## src/rtl/fcmp_sched.sv

```systemverilog
// Two-requester shared single-precision compare unit (FEQ/FLT/FLE).
// Round-robin grant feeds a 2-stage pipe: operand register, then result register.

module fcmp_core (
  input  logic [1:0]  op,
  input  logic [31:0] a,
  input  logic [31:0] b,
  output logic        cmp,
  output logic        nv
);
  localparam logic [1:0] OP_FEQ = 2'b00;
  localparam logic [1:0] OP_FLT = 2'b01;
  localparam logic [1:0] OP_FLE = 2'b10;

  logic a_nan, b_nan, a_snan, b_snan, both_zero, eq, lt;

  always_comb begin
    a_nan     = (&a[30:23]) && (|a[22:0]);
    b_nan     = (&b[30:23]) && (|b[22:0]);
    a_snan    = a_nan && !a[22];
    b_snan    = b_nan && !b[22];
    both_zero = ~|{a[30:0], b[30:0]};
    eq        = both_zero || (a == b);
    // sign-magnitude: magnitude order flips for negatives, +/-0 tie handled above
    if (a[31] != b[31])  lt = a[31] && !both_zero;
    else if (a[31])      lt = a[30:0] > b[30:0];
    else                 lt = a[30:0] < b[30:0];

    cmp = 1'b0;
    nv  = 1'b0;
    if (a_nan || b_nan) begin
      if (op == OP_FEQ)                     nv = a_snan || b_snan;
      else if (op == OP_FLT || op == OP_FLE) nv = 1'b1;
    end else begin
      case (op)
        OP_FEQ:  cmp = eq;
        OP_FLT:  cmp = lt;
        OP_FLE:  cmp = lt || eq;
        default: cmp = 1'b0;
      endcase
    end
  end
endmodule

module fcmp_sched #(
  parameter int TAG_W = 5
) (
  input  logic             clk,
  input  logic             rst,
  input  logic             flush,
  input  logic             req0_valid,
  output logic             req0_ready,
  input  logic [1:0]       req0_op,
  input  logic [31:0]      req0_x1,
  input  logic [31:0]      req0_x2,
  input  logic [TAG_W-1:0] req0_tag,
  input  logic             req1_valid,
  output logic             req1_ready,
  input  logic [1:0]       req1_op,
  input  logic [31:0]      req1_x1,
  input  logic [31:0]      req1_x2,
  input  logic [TAG_W-1:0] req1_tag,
  output logic             resp_valid,
  input  logic             resp_ready,
  output logic             resp_src,
  output logic [TAG_W-1:0] resp_tag,
  output logic [31:0]      resp_data,
  output logic             resp_nv
);
  localparam int NREQ = 2;

  typedef struct packed {
    logic             src;
    logic [TAG_W-1:0] tag;
    logic [1:0]       op;
    logic [31:0]      x1;
    logic [31:0]      x2;
  } s1_t;

  typedef struct packed {
    logic             src;
    logic [TAG_W-1:0] tag;
    logic             cmp;
    logic             nv;
  } s2_t;

  logic [NREQ-1:0]             vld, rdy, acc;
  logic [NREQ-1:0][1:0]        op_a;
  logic [NREQ-1:0][31:0]       x1_a, x2_a;
  logic [NREQ-1:0][TAG_W-1:0]  tag_a;

  logic [2:1] vld_pipe;
  logic       rr_ptr;
  s1_t        s1, sel;
  s2_t        s2;
  logic       s1_en, s2_en, base_rdy, accept, gidx, cmp, nv;

  assign vld   = {req1_valid, req0_valid};
  assign op_a  = {req1_op, req0_op};
  assign x1_a  = {req1_x1, req0_x1};
  assign x2_a  = {req1_x2, req0_x2};
  assign tag_a = {req1_tag, req0_tag};

  assign s2_en    = !vld_pipe[2] || resp_ready;
  assign s1_en    = !vld_pipe[1] || s2_en;
  assign base_rdy = s1_en && !flush && !rst;

  // Each port's ready looks only at the other port's valid, never its own.
  for (genvar g = 0; g < NREQ; g++) begin : g_rdy
    assign rdy[g] = base_rdy && (!vld[NREQ-1-g] || rr_ptr == 1'(g));
  end

  assign acc        = vld & rdy;
  assign accept     = |acc;
  assign gidx       = acc[1];
  assign req0_ready = rdy[0];
  assign req1_ready = rdy[1];

  always_comb begin
    sel     = '0;
    sel.src = gidx;
    sel.tag = tag_a[gidx];
    sel.op  = op_a[gidx];
    sel.x1  = x1_a[gidx];
    sel.x2  = x2_a[gidx];
  end

  fcmp_core u_core (
    .op  (s1.op),
    .a   (s1.x1),
    .b   (s1.x2),
    .cmp (cmp),
    .nv  (nv)
  );

  always_ff @(posedge clk or posedge rst) begin
    if (rst) begin
      vld_pipe <= '0;
      rr_ptr   <= 1'b0;
      s1       <= '0;
      s2       <= '0;
    end else begin
      if (accept) rr_ptr <= ~gidx;
      if (flush) begin
        vld_pipe <= '0;
      end else begin
        if (s2_en) begin
          vld_pipe[2] <= vld_pipe[1];
          if (vld_pipe[1]) s2 <= '{src: s1.src, tag: s1.tag, cmp: cmp, nv: nv};
        end
        if (s1_en) begin
          vld_pipe[1] <= accept;
          if (accept) s1 <= sel;
        end
      end
    end
  end

  assign resp_valid = vld_pipe[2];
  assign resp_src   = s2.src;
  assign resp_tag   = s2.tag;
  assign resp_data  = {31'b0, s2.cmp};
  assign resp_nv    = s2.nv;
endmodule

```

## config.mk

```make
export PLATFORM = asap7
export DESIGN_NAME = fcmp_sched
export DESIGN_NICKNAME = d
export VERILOG_FILES = /design/src/rtl/fcmp_sched.sv
export SDC_FILE = /design/constraint.sdc
export NUM_CORES = 1
export LEC_CHECK = 0
export BUFFER_PORTS_ARGS = -buffer_cell BUFx2_ASAP7_75t_R
export CAP_MARGIN = 20
export CORE_UTILIZATION = 53
export CORNER = WC
export CTS_CLUSTER_DIAMETER = 15
export CTS_CLUSTER_SIZE = 10
export DETAILED_ROUTE_END_ITERATION = 7
export PLACE_DENSITY = 0.83
export SETUP_SLACK_MARGIN = 50.0
export SYNTH_ARGS = -nofsm -noshare
export SYNTH_HDL_FRONTEND = slang
export SYNTH_SLANG_ARGS = --single-unit
```

## constraint.sdc

```tcl
# times in ps, capacitances in fF
create_clock -name clk -period 1110 [get_ports clk]
set_input_delay 55.5 -clock clk [delete_from_list [all_inputs] [get_ports clk]]
set_output_delay 55.5 -clock clk [all_outputs]
set_load 0.5 [all_outputs]
```

## Yosys cells after proc, flatten, opt, wreduce, memory -nomap -nowiden

Index checks and enable logic that the tools add are counted.

- Word-level logic and storage cells: 79
- Flip-flop bits (word level): 83
- Input bits: 148

- Equal/unequal tests: 4
- Reductions and logical operators: 38
- Bitwise logic cells: 4
- Mux-type cells: 18
- $lt $le $gt $ge: 3

Operator list:

| operator | count |
|---|---|
| two-way mux 32 bit | 4 |
| OR reduction 62 bit | 1 |
| OR reduction 23 bit | 2 |
| == test 32 bit | 1 |
| greater-than comparator 31 bit | 1 |
| less-than comparator 31 bit | 1 |
| AND reduction 8 bit | 2 |
| two-way mux 5 bit | 2 |
| logical AND 1 bit | 9 |
| logical NOT 1 bit | 9 |
| logical OR 1 bit | 9 |
| two-way mux 1 bit | 8 |
| two-way mux 2 bit | 3 |
| AND reduction 3 bit | 2 |
| nonzero test 2 bit | 2 |
| inverter 1 bit | 3 |
| one-hot mux 1 bit (3 select lines) | 1 |
| bitwise AND 2 bit | 1 |
| == test 2 x 1 -> 1 bit (second input constant) | 1 |
| == test 2 bit (second input constant) | 1 |
| logical NOT 2 bit | 1 |
| less-than comparator 1 x 2 -> 1 bit (second input constant) | 1 |
| OR reduction 2 bit | 1 |
| != test 1 bit | 1 |

## Logic depth before layout (Yosys ltp)

Gate-level depths: netlist (run 1).

- Depth after elaboration: 10
- Depth in mapped cells: 10
- Gate-level depth less buffers: 8

## Modules after synthesis

Synthesis (run 1) repeated with hierarchy kept, for this count alone.

- Cell total of the unflattened synthesis: 688
- Area total of the unflattened synthesis: 86.503 µm²

By module, submodules not included:

| module | area each (µm²) | instances | cells each |
|---|---|---|---|
| fcmp_sched | 68.045 | 1 | 521 |
| fcmp_core | 18.458 | 1 | 167 |

## Least setup slack after synthesis (run 1)

No wires, ideal clock.

- Kind: input-to-reg
- Start point: input rst
- End point: register s1[9] (netlist name)
- Required time: 1072.1 ps
- Path buffers: 1
- Library setup time: 37.9 ps
- Arrival time: 798.1 ps
- Stages on the path: 9
- Slack: 274.0 ps
- Path through: INVx1 > OA211x2 > INVx3 > AOI21x1 > AND2x4 > BUFx4f > NAND2x1 > OA211x2 > AOI21x1

- Word-level cells in the longest chain between the ends: 6
- Elaborated cells on any way between the ends: 9
- Those cells by class: 2 x mux; 1 x bitwise; 6 x reduce/logical

RTL lines:

| item | RTL line | RTL |
|---|---|---|
| start, declared | 49 | `input logic rst,` |
| logical NOT 1 bit (no line) (*) | - |  |
| logical AND 1 bit (*) | 106 | `assign base_rdy = s1_en && !flush && !rst;` |
| logical AND 1 bit (*) | 110 | `assign rdy[g] = base_rdy && (!vld[NREQ-1-g] \|\| rr_ptr == 1'(g));` |
| net req1_ready | 58 | `output logic req1_ready,` |
| bitwise AND 2 bit (*) | 113 | `assign acc = vld & rdy;` |
| OR reduction 2 bit or two-way mux 32 bit (tied branches) | 114, 125 |  |
| AND reduction 3 bit (no line) or two-way mux 32 bit (tied branches) | - |  |
| end signal, assigned | 153 | `if (accept) s1 <= sel;` |
| end, declared | 94 | `s1_t s1, sel;` |

The timed path passes the listed nets; every way through them passes the cells marked *. The select of a mux whose other input is x is not followed.
A chain may end at the register's enable or synchronous reset.

## Worst setup path after layout (run 1)

- Start point: register vld_pipe[2] (netlist name)
- End point: register s1[29] (netlist name)

- Word-level cells in the longest chain between the ends: 9
- Elaborated cells on any way between the ends: 12
- Those cells by class: 2 x mux; 1 x bitwise; 9 x reduce/logical

RTL lines:

| item | RTL line | RTL |
|---|---|---|
| start, declared | 92 | `logic [2:1] vld_pipe;` |
| logical NOT 1 bit (*) | 104 | `assign s2_en = !vld_pipe[2] \|\| resp_ready;` |
| logical OR 1 bit (*) | 104 |  |
| logical OR 1 bit (*) | 105 | `assign s1_en = !vld_pipe[1] \|\| s2_en;` |
| logical AND 1 bit (2 in a row) | 106 |  |
| logical AND 1 bit | 110 |  |
| bitwise AND 2 bit | 113 |  |
| OR reduction 2 bit or two-way mux 32 bit (tied branches) | 114, 125 |  |
| AND reduction 3 bit (no line) or two-way mux 32 bit (tied branches) | - |  |

Mark *: on every way between the ends. The rest lies on a longest branch, timed or not. The select of a mux whose other input is x is not followed.

==> results list, run 1 <==
- Routed vias: 6461
- The worst path in the final design needs a cycle of between 600 and 700 ps, including I/O delays and setup.
* IO Count: 190
* Number of standard-cell rows in the floorplan: 43
- In this run the remaining antenna-violating nets after routing total 0.
* Synth Register Bits: between 80 and 90
* Post-synthesis to final-layout area growth: 29.2%
- In this run the worst path has a maximum fanout of 81.
- After layout, the worst path uses a little over three fifths of the clock period.
* Fill cell instance count of the final layout: roughly 670
- The later pin in the worst-skew pair is clocked with a latency of roughly 95 ps.
- At the pin with the least slew margin, the transition time is 263 ps.
- The initial utilization of the core area, before any placement, comes to a little over half.
- Buffers placed on the I/O ports in this run total about 160.
* Final-layout worst hold slack: between 10 and 15 ps
- Highest-count cells in the layout ignoring fill and taps: BUFx2_ASAP7_75t_R (240), INVx1_ASAP7_75t_R (97), DFFASRHQNx1_ASAP7_75t_R (83), TIEHIx1_ASAP7_75t_R (83), AO222x2_ASAP7_75t_R (40)
* Highest cell delay on the worst timing path: 129 ps
- Post-route clock skew: 5.91 ps
* Max H-tree Level: 3
* Width of the die: roughly 14 µm
- Counting every sink on the clock net gives 83.
* Netlist area before placement: 75.4 µm²
* Ratio of routed vias to standard cells: between 7 and 8
- Entering global routing, the biggest net connects 82 pins.
- IR analysis of the VDD net gives a maximum drop of between 0.001 and 0.0015 V.
- Global routing used a little under an eighth of the available tracks.
* Worst path top cell family by delay: simple AND/OR/NAND/NOR gates
* Endpoint arrival time on the critical path: ~750 ps
* Layout Nets: 979
* Internal power consumption: between 0.0001 and 0.00015 W
* Number of DRC markers in iteration 0: ~160
* CP max-delay cell: BUFx2_ASAP7_75t_R
- Power spread over the standard cell area amounts to 2220 nW/µm².
- Overall die area: ~190 µm²
* Worst hold path class: input pin to flop
* Placed wire-length estimate after detailed placement: approximately 1400 µm
* Maximum Capacitance Violations: 0
- After layout, the design draws a total of roughly 0.00022 W.
- The placed instances occupy a cell area of between 80 and 90 µm².
* WP data required: 1170 ps
- Of the total power, the share spent switching nets is between 30% and 40%.
* Die boundary height: about 14 µm
- Of the cells placed in the final design, the portion with a size suffix greater than 1 is 45.9%.
* Proportion of synthesized chip area in sequential cells: a little over two fifths
- Avg Inst Size Synth: between 0.1 and 0.15 µm²
- Measured against its own limit, the worst slew margin works out to between 10% and 20%.
- The critical path in this run is classified as flop to flop.
- After clock tree synthesis, the repair step resized 0 gates.
- Global-route wire length before repair: 2900 µm
- Buffers and inverters on the worst path: 2
- In this run the deepest clock path goes through 2 buffers.
- In the synthesized netlist, the number of instances is around 520.
* Commonest non-fill, non-tap cell in the layout: BUFx2_ASAP7_75t_R
- Per report_power, the sequential group accounts for between 40% and 50% of the total.
- With fillers left out, the area of the finished cells amounts to about 97 µm².
- The flow ran to the end, and the final reports show no timing, DRC or antenna violations.
- Kind of launch point of the worst setup path: flop
- TritonCTS clock tree: built
* Portion of total power attributed to combinational logic: around a third
- STA classifies the critical path endpoint as a flop.
* Final weighted congestion in routability-driven placement: between 0.5 and 0.6
- Final count of pins violating max slew: 0
* Synth warn: 1
- Standard cell core area: roughly 140 µm²
* ANT cells: 0
- After global routing the overflow that remains totals 0.
- Setup TNS: 0 ps
- Dividing the detail-routed wire length by the instance count gives between 1.5 and 2 µm.
- After detailed routing, the total wire length is 1840 µm.
- Setup violations remaining at the end of the flow were counted as 0.
* Number of buffers inserted during clock tree synthesis: 9
- Post-synth cell types: 39
* Router iterations before antenna repair: 5
* Static leakage: between 800 and 900 nW
- Series of cell instances along the critical path: OR2x2 > OA211x2 > INVx3 > AOI21x1 > AND2x4 > BUFx2 > NAND2x1 > OA211x2 > AOI21x1
* CTS Root Buffer Type: BUFx4_ASAP7_75t_R
* Post-synthesis async set-or-reset flop share: 100%
* Synth Flop Type: DFFASRHQNx1_ASAP7_75t_R
- Setup repair after global routing missed its margin: no
- Count of buffers added by post-CTS timing repair for setup: 0
* Via count of the first global-routing pass: ~6200
* Final Hold Viols: 0
- Net Switching: 0.0000692 W
* Post-detailed-route DRC marker count: 0
- Clk network pwr share: about 22%
- Clock-pin slew was measured on the worst setup and hold paths at around 38 ps.
- Max frequency: roughly 1400 MHz
-- kinds of logic after synthesis --
kind of cell	Yosys count	share of synthesized area [%]
compound gates	171	30.3
xor+xnor	13	2.77
buf+inv	156	12.5
simple gates	96	12.1
fa+ha+maj	3	0.522
other cells	2	0.116
flops	83	41.7
-- metal layers --
metal	global-route usage [%]	wire, µm
M7	0	0
M6	0	0
M5	4.60	111
M4	5.01	282
M3	22.2	842
M2	25.4	601
-- cells in the mapped netlist, types with 2 or more instances --
| cell type | instances | area, µm² |
|---|---|---|
| AO222x2_ASAP7_75t_R | 40 | 7.00 |
| NAND2x1_ASAP7_75t_R | 38 | 3.32 |
| NOR2x1_ASAP7_75t_R | 7 | 0.612 |
| AO22x1_ASAP7_75t_R | 6 | 0.787 |
| AND3x1_ASAP7_75t_R | 7 | 0.612 |
| AOI22x1_ASAP7_75t_R | 7 | 1.02 |
| AOI21x1_ASAP7_75t_R | 36 | 4.20 |
| AO221x1_ASAP7_75t_R | 4 | 0.583 |
| DFFASRHQNx1_ASAP7_75t_R | 83 | 31.5 |
| OA222x2_ASAP7_75t_R | 4 | 0.700 |
| OA211x2_ASAP7_75t_R | 36 | 4.20 |
| BUFx2_ASAP7_75t_R | 45 | 3.28 |
| OR4x1_ASAP7_75t_R | 7 | 0.714 |
| AO211x2_ASAP7_75t_R | 2 | 0.467 |
| XNOR2x2_ASAP7_75t_R | 12 | 1.92 |
| AND5x1_ASAP7_75t_R | 7 | 0.816 |
| OA21x2_ASAP7_75t_R | 15 | 1.53 |
| AND4x1_ASAP7_75t_R | 18 | 1.84 |
| OAI22x1_ASAP7_75t_R | 2 | 0.292 |
| BUFx12f_ASAP7_75t_R | 3 | 0.787 |
| OAI21x1_ASAP7_75t_R | 4 | 0.467 |
| AND2x2_ASAP7_75t_R | 7 | 0.612 |
| OR2x2_ASAP7_75t_R | 2 | 0.175 |
| MAJx2_ASAP7_75t_R | 3 | 0.394 |
| INVx1_ASAP7_75t_R | 98 | 4.29 |
| BUFx3_ASAP7_75t_R | 5 | 0.437 |
| AOI211x1_ASAP7_75t_R | 2 | 0.350 |
| BUFx6f_ASAP7_75t_R | 3 | 0.437 |
| AO21x1_ASAP7_75t_R | 11 | 0.962 |
-- state kept, by name, summed over array words and instances, names as in the netlist --
register	count
resp_data	1
s1	72
vld_pipe	2
resp_src	1
resp_nv	1
rr_ptr	1
resp_tag	5
-- worst reg2reg max path, stage by stage, from the launching register on --
cell                     delay [ps]
DFFASRHQNx1_ASAP7_75t_R         103
OR2x2_ASAP7_75t_R                60
OA211x2_ASAP7_75t_R              62
INVx3_ASAP7_75t_R                19
AOI21x1_ASAP7_75t_R              26
AND2x4_ASAP7_75t_R              114
BUFx2_ASAP7_75t_R               165
NAND2x1_ASAP7_75t_R              30
OA211x2_ASAP7_75t_R              62
AOI21x1_ASAP7_75t_R              21
-- power groups by stage --
stage	clock [W]	sequential, W	combinational (W)
CTS	0.0000482	0.0000920	0.0000743
global placement	0	0.0000931	0.0000658
detailed placement	0	0.0000936	0.0000670
global route	0.0000506	0.0000933	0.0000790
finish	0.0000484	0.0000923	0.0000753
floorplan	0	0.0000910	0.0000551
-- final timing paths --
kind / depth (start not counted) / from / slack [ps] / to
max: 9 / vld_pipe[2] / 417 / s1[29]
min: 4 / req0_x2[14] / 12 / s1[14]
max reg2reg: 9 / vld_pipe[2] / 417 / s1[29]
min reg2reg: 1 / resp_nv / 82 / resp_nv
max in group asynchronous: 4 / rst / 882 / s1[55]
min in group asynchronous: 3 / rst / 22 / s1[40]
-- through the flow --
step / utilization (%) / setup slack (ps) / cells
5_1_grt: 70.6 / 393 / 922
2_1_floorplan: - / 274 / 636
3_5_place_dp: 64.9 / 403 / 826
3_3_place_gp: 64.9 / 424 / 826
4_1_cts: 70.2 / 440 / 914
6_report: 70.6 / 417 / 922
-- layout make-up --
cell class | instances | area [µm²] | area share (%)
clock inverter | 2 | 0.160 | 0.165
multi-input combinational | 283 | 34.4 | 35.3
tie | 114 | 4.99 | 5.12
timing repair buffer | 241 | 17.6 | 18.1
clock buffer | 14 | 1.85 | 1.90
inverter | 99 | 4.40 | 4.52
tap | 86 | 2.51 | 2.58
sequential | 83 | 31.5 | 32.3
-- repair_timing --
| action | in CTS | in global routing |
|---|---|---|
| hold endpoints to repair | 40 | 13 |
| endpoints found under the setup margin | 0 | 0 |
| hold buffers | 72 | 8 |
Note: power is estimated with default switching activity, not from simulation.
==> run 2, diff against run 1 <==
- CORE_UTILIZATION: 53 -> 48
- PLACE_DENSITY: 0.83 -> 0.79
- clock period: 1110 -> 615 ps (I/O delays scaled with it)
==> results list, run 2 (synthesis results as in run 1) <==
* Status: finished, final reports clean
- The x dimension of the die was 14.5 µm (+4.4%).
- The largest voltage drop on the vdd net is 0.00122 V (+19%).
- The DRC violation count after routing was 0 (unchanged).
- The worst-margin pin slew is 245 ps (-18.2 ps).
- The remaining number of nets flagged by the antenna check after routing came to 0 (unchanged).
- Highest-count cells in the layout ignoring fill and taps: BUFx2_ASAP7_75t_R (382), INVx1_ASAP7_75t_R (97), DFFASRHQNx1_ASAP7_75t_R (83), TIEHIx1_ASAP7_75t_R (83), AO222x2_ASAP7_75t_R (40)
- The post-layout total power is 0.000401 W (+86%).
* Final Hold Viols: 0 (unchanged)
- Total power per unit cell area: 3700 nW/µm² (+67%)
* Placed wire-length estimate after detailed placement: 1410 µm (+2.7%)
- Number of sinks handled by clock tree synthesis: 83 (unchanged)
- The largest net degree at the start of global routing was 84 (+2.4%).
* Final count of pins violating max slew: 0 (unchanged)
- The die boundary height is 14.5 µm (+4.4%).
- GRT Residual Overflow: 0 (unchanged)
- Gr usage total: 11.5% (-0.11 points)
* Final WL: 2050 µm (+12%)
* Commonest non-fill, non-tap cell in the layout: BUFx2_ASAP7_75t_R
* Worst rel slew slack: 23.3% (+5.7 points)
* Minimum clock period after layout: 543 ps (-150 ps)
* Endpoint kind of the worst setup timing path: flop
- Standard cell core area: 155 µm² (+12%)
- Initial standard-cell utilization of the core: 48.7% (-6.0 points)
- Number of DRC markers in iteration 0: 207 (+28%)
- The wire length per cell came to 1.91 µm (-4.1%).
- Global-route wire length before repair: 3120 µm (+7.5%)
* Endpoint arrival time on the critical path: 609 ps (-145 ps)
- Critical setup path kind: flop to flop
- The count of inserted antenna diode cells was 0 (unchanged).
- The top fanout value on the critical path came to 39 (-52%).
- The vias per cell was 6.71 (-4.3%).
- The number of maximum-capacitance violations came to 0 (unchanged).
- The final weighted congestion in routability-driven placement was 0.580 (-1.3%).
- Static leakage: 1070 nW (+21%)
- The maximum root-to-sink buffer count was 2 (unchanged).
- The achievable frequency is 1840 MHz (+28%).
* Worst hold path class: input pin to flop
* Router iterations before antenna repair: 4 (-1)
- The row count was 46 (+7.0%).
* Overall die area: 211 µm² (+8.9%)
* Share of the clock period used by the worst path after layout: 88.3% (+26 points)
- WP data required: 681 ps (-490 ps)
- IO Count: 190 (unchanged)
- STA classifies the critical path startpoint as a flop.
- Max H-tree Level: 3 (unchanged)
* Setup repair after global routing missed its margin: no
- The clock skew was 6.51 ps (+0.603 ps).
- Clk Latency, worst-skew pair: 95 ps (about the same)
* Reg clk slew, reported paths: 38 ps (about the same)
- Routed vias: 7189 (+11%)
- Setup TNS: 0 ps (unchanged)
- TritonCTS built the clock tree.
* CP max-delay cell: AND2x2_ASAP7_75t_R
- Highest cell delay on the worst timing path: 136 ps (+7 ps)
- Series of cell instances along the critical path: OR2x6 > OA211x2 > INVx3 > AOI21x1 > AND2x2 > AO222x2 > BUFx2
- Final setup violation count: 0 (unchanged)
- Number of buffers inserted during clock tree synthesis: 9 (unchanged)
- Share of layout cells above drive strength 1: 53.9% (+7.9 points)
* Layout Nets: 1123 (+15%)
- Post-synthesis to final-layout area growth: 43.8%
- Flip-flop count of the largest register, all copies and words added: 72 (unchanged)
* Via count of the first global-routing pass: 6805 (+9.6%)
- CTS Root Buffer Type: BUFx4_ASAP7_75t_R
- The register with the most flip-flops in the final layout is s1.
* Quantity of I/O buffers inserted on ports: 158 (unchanged)
- The utilization after layout is 70.0% (-0.62 points).
==> run 2: final timing paths <==
kind                        startpoint       to  slack [ps]  depth (start not counted)
min                        req1_x1[31]   s1[63]           8                          3
max                        vld_pipe[2]   s1[63]          72                          7
max in group asynchronous          rst   s1[23]         527                          3
min in group asynchronous          rst    s1[5]          14                          3
min reg2reg                    resp_nv  resp_nv          83                          1
max reg2reg                vld_pipe[2]   s1[63]          72                          7
==> run 2: layout make-up <==
class | instances | area, µm²
multi-input cells | 283 | 34.5
inverters | 99 | 4.40
clock buffers | 16 | 1.90
tie cells | 114 | 4.99
flip-flops and latches | 83 | 31.5
fillers | 726 | 46.5
well taps | 92 | 2.68
repair buffers | 385 | 28.4
==> run 2: metrics by stage <==
stage,cell area [µm²],cells,worst slack [ps],hold WS [ps]
finish,108,1072,71.9,8.14
global route,108,1072,57.2,0.427
CTS,105,1025,55.4,-9.07
detailed placement,90.4,837,82.7,52.5
global placement,90.4,837,98.3,51.3
floorplan,80.3,636,114,19.7
==> run 2: worst max-delay path: cells and delay by family (launching register included) <==
family                 cells  cell delay (ps)
buffers and inverters      2               49
and+or+nand+nor            2              186
AOI/OAI and AO/OA          3              164
DFF                        1              107
==> run 2: what timing repair did <==
item,4_1_cts,5_1_grt
setup buffers,0,0
endpoints found under the setup margin,0,27
hold endpoints to repair,73,43
resized for setup,0,3
hold buffers,172,47
==> run 2: metal layers <==
layer / up-vias / wire (µm) / global-route usage [%]
M7: - / 0 / 0
M4: 127 / 240 / 3.25
M1: 2658 / - / -
M6: 0 / 0 / 0
M3: 617 / 1050 / 24.5
M5: 0 / 113 / 4.74
M2: 3787 / 650 / 23.3
==> run 2: power by group <==
group / total, W / internal (W) / switching (W)
Clock: 0.0000843 / 0.0000434 / 0.0000409
Combinational: 0.000150 / 0.0000896 / 0.0000597
Sequential: 0.000167 / 0.000139 / 0.0000275
==> run 3, diff against run 2 <==
- CORE_UTILIZATION: 48 -> 49
- CTS_BUF_LIST: unset -> BUFx2_ASAP7_75t_R BUFx4_ASAP7_75t_R BUFx8_ASAP7_75t_R
- PLACE_DENSITY: 0.79 -> 0.81
==> results list, run 3 (synthesis results as in run 1) <==
- Status: finished, final reports clean
* Number of DRC markers in iteration 0: 185 (-11%)
* ANT cells: 0 (unchanged)
- The die boundary height came to 14.4 µm (-0.88%).
- Final instance area: 107 µm² (-1.4%)
- The maximum root-to-sink buffer count is 2 (unchanged).
- Overall die area: 207 µm² (-1.8%)
* Total instance count after detailed placement: 836 (-0.12%)
* Share of the clock period used by the worst path after layout: 91.1% (+2.8 points)
- Highest-count cells in the layout ignoring fill and taps: BUFx2_ASAP7_75t_R (369), INVx1_ASAP7_75t_R (97), DFFASRHQNx1_ASAP7_75t_R (83), TIEHIx1_ASAP7_75t_R (83), AO222x2_ASAP7_75t_R (40)
- The number of failing setup endpoints in the final timing report is 0 (unchanged).
- The wire length per cell was 1.98 µm (+3.5%).
- The power per cell area came to 3650 nW/µm² (-1.3%).
- The flip-flop count of the largest register, all copies and words added was 72 (unchanged).
* Area after DPL: 90.3 µm² (-0.11%)
- The number of max-slew violations in the final report came to 0 (unchanged).
* Share of layout cells above drive strength 1: 53.3% (-0.57 points)
- The DRC violation count after routing came to 0 (unchanged).
- Critical setup path kind: flop to flop
- Startpoint of the worst register-to-register path: vld_pipe[2]
- The global-route wire length before repair came to 3190 µm (+2.3%).
* Routed vias: 7173 (-0.22%)
* Width of the die: 14.4 µm (-0.88%)
- The number of global-route vias before repair is 6735 (-1.0%).
* Worst Tran Pin Value: 260 ps (+14.2 ps)
* Maximum Capacitance Violations: 0 (unchanged)
- The utilization after layout came to 71.2% (+1.2 points).
* GRT Residual Overflow: 0 (unchanged)
- The row count is 45 (-2.2%).
* Clk Latency, worst-skew pair: 93 ps (-2 ps)
- Worst vdd ir: 0.00130 V (+6.3%)
- Maximum fanout along the worst path: 42 (+7.7%)
- The remaining number of nets flagged by the antenna check after routing was 0 (unchanged).
- The fill cell total of the finished layout came to 653 (-10%).
* Setup repair after global routing missed its margin: no
* Commonest non-fill, non-tap cell in the layout: BUFx2_ASAP7_75t_R
* Max frequency: 1780 MHz (-3.1%)
- The number of buffers inserted by port buffering came to 158 (unchanged).
- The TritonCTS sink count came to 83 (unchanged).
- Initial standard-cell utilization of the core: 50.2% (+1.5 points)
- Router iterations before antenna repair: 4 (unchanged)
- The hold violation count in the final report is 0 (unchanged).
- Layout Nets: 1111 (-1.1%)
- The H-tree depth came to 3 (unchanged).
* Start point of the worst hold path: req1_op[1]
- TritonCTS clock tree: built
- The total clock buffers created by CTS was 9 (unchanged).
- The detailed placement HPWL was 1410 µm (about the same).
* Static leakage: 1030 nW (-3.9%)
- The worst slack on hold paths is 5.20 ps (-2.94 ps).
- The non-filler instance count after layout came to 1058 (-1.3%).
- Standard cell core area: 150 µm² (-3.0%)
- The largest net degree at the start of global routing came to 84 (unchanged).
- The worst endpoint data arrival time came to 619 ps (+10 ps).
* Worst rel slew slack: 18.9% (-4.4 points)
- Largest Register: s1
- The CTS clock-pin slew for the worst setup and hold paths is 37 ps (about the same).
* Start point of the critical path: vld_pipe[2]
- Setup TNS: 0 ps (unchanged)
- The worst setup path is captured at a flop.
* Worst hold path class: input pin to flop
* IO Count: 190 (unchanged)
- From synthesis to final layout, the design area changed by 41.8%.
- The clock skew is 5.99 ps (-0.525 ps).
* Ratio of routed vias to standard cells: 6.78 (+1.1%)
- The final weighted congestion in routability-driven placement was 0.578 (-0.19%).
* Gr usage total: 11.9% (+0.41 points)
- The worst setup path is launched from a flop.
* CTS Root Buffer Type: BUFx4_ASAP7_75t_R
- Final WL: 2090 µm (+2.1%)
* WP data required: 673 ps (-7 ps)
* Minimum clock period after layout: 560 ps (+17.3 ps)
run 3: cell types whose count changed in the layout (fill, tap and decap cells not counted):
cell	before	now
BUFx10_ASAP7_75t_R	3	0
BUFx2_ASAP7_75t_R	382	369
BUFx3_ASAP7_75t_R	1	4
BUFx6f_ASAP7_75t_R	2	1
INVx2_ASAP7_75t_R	0	2
OR2x2_ASAP7_75t_R	1	2
OR2x6_ASAP7_75t_R	1	0
run 3: final cells by class:
class	count	area, µm²	area share [%]
Clock buffer	14	1.49	1.39
Tap cell	90	2.62	2.45
Timing Repair Buffer	373	27.4	25.6
Multi-Input combinational cell	283	34.5	32.2
Sequential cell	83	31.5	29.4
Clock inverter	2	0.117	0.109
Tie cell	114	4.99	4.66
Inverter	99	4.40	4.12
run 3: timing repair:
item,in CTS,in global routing
setup endpoints to repair,0,25
hold buffers,171,35
hold endpoints to repair,73,35
gates resized for setup,0,2
setup buffers,0,0
run 3: report_power, final:
part	total (W)	internal (W)	switching, W
registers	0.000167	0.000139	0.0000277
clock network	0.0000739	0.0000335	0.0000404
logic	0.000150	0.0000887	0.0000603
total	0.000391	0.000261	0.000128
run 3: path summary, 6_finish.rpt:
path,to,slack [ps],depth (start not counted)
worst min register to register,resp_nv,84,1
worst max register to register,s1[25],55,9
worst max-delay path,s1[25],55,9
min in group asynchronous,s1[4],11,3
worst min-delay path,s1[65],5,3
max in group asynchronous,s1[27],523,3
run 3: worst max-delay path, cell delays in order (launching register included):
cell and delay, ps:
DFFASRHQNx1_ASAP7_75t_R 102, OR2x2_ASAP7_75t_R 59, OA211x2_ASAP7_75t_R 60, INVx3_ASAP7_75t_R 18
AOI21x1_ASAP7_75t_R 26, AND2x6_ASAP7_75t_R 66, BUFx3_ASAP7_75t_R 71, NAND2x1_ASAP7_75t_R 20
OA211x2_ASAP7_75t_R 57, AOI21x1_ASAP7_75t_R 21
run 3: per-layer routing:
layer	GRT usage, %	vias to the layer above	routed length [µm]
M1	-	2634	-
M3	24.4	697	1020
M2	24.7	3690	639
M4	3.64	150	284
M6	0	0	2
M5	5.43	2	146
M7	0	-	0
run 3: metrics by stage:
step,setup slack [ps],total power (W)
2_1_floorplan,114,0.000263
3_3_place_gp,76.5,0.000287
3_5_place_dp,63.6,0.000290
4_1_cts,56.3,0.000384
5_1_grt,43.1,0.000404
6_report,54.6,0.000391
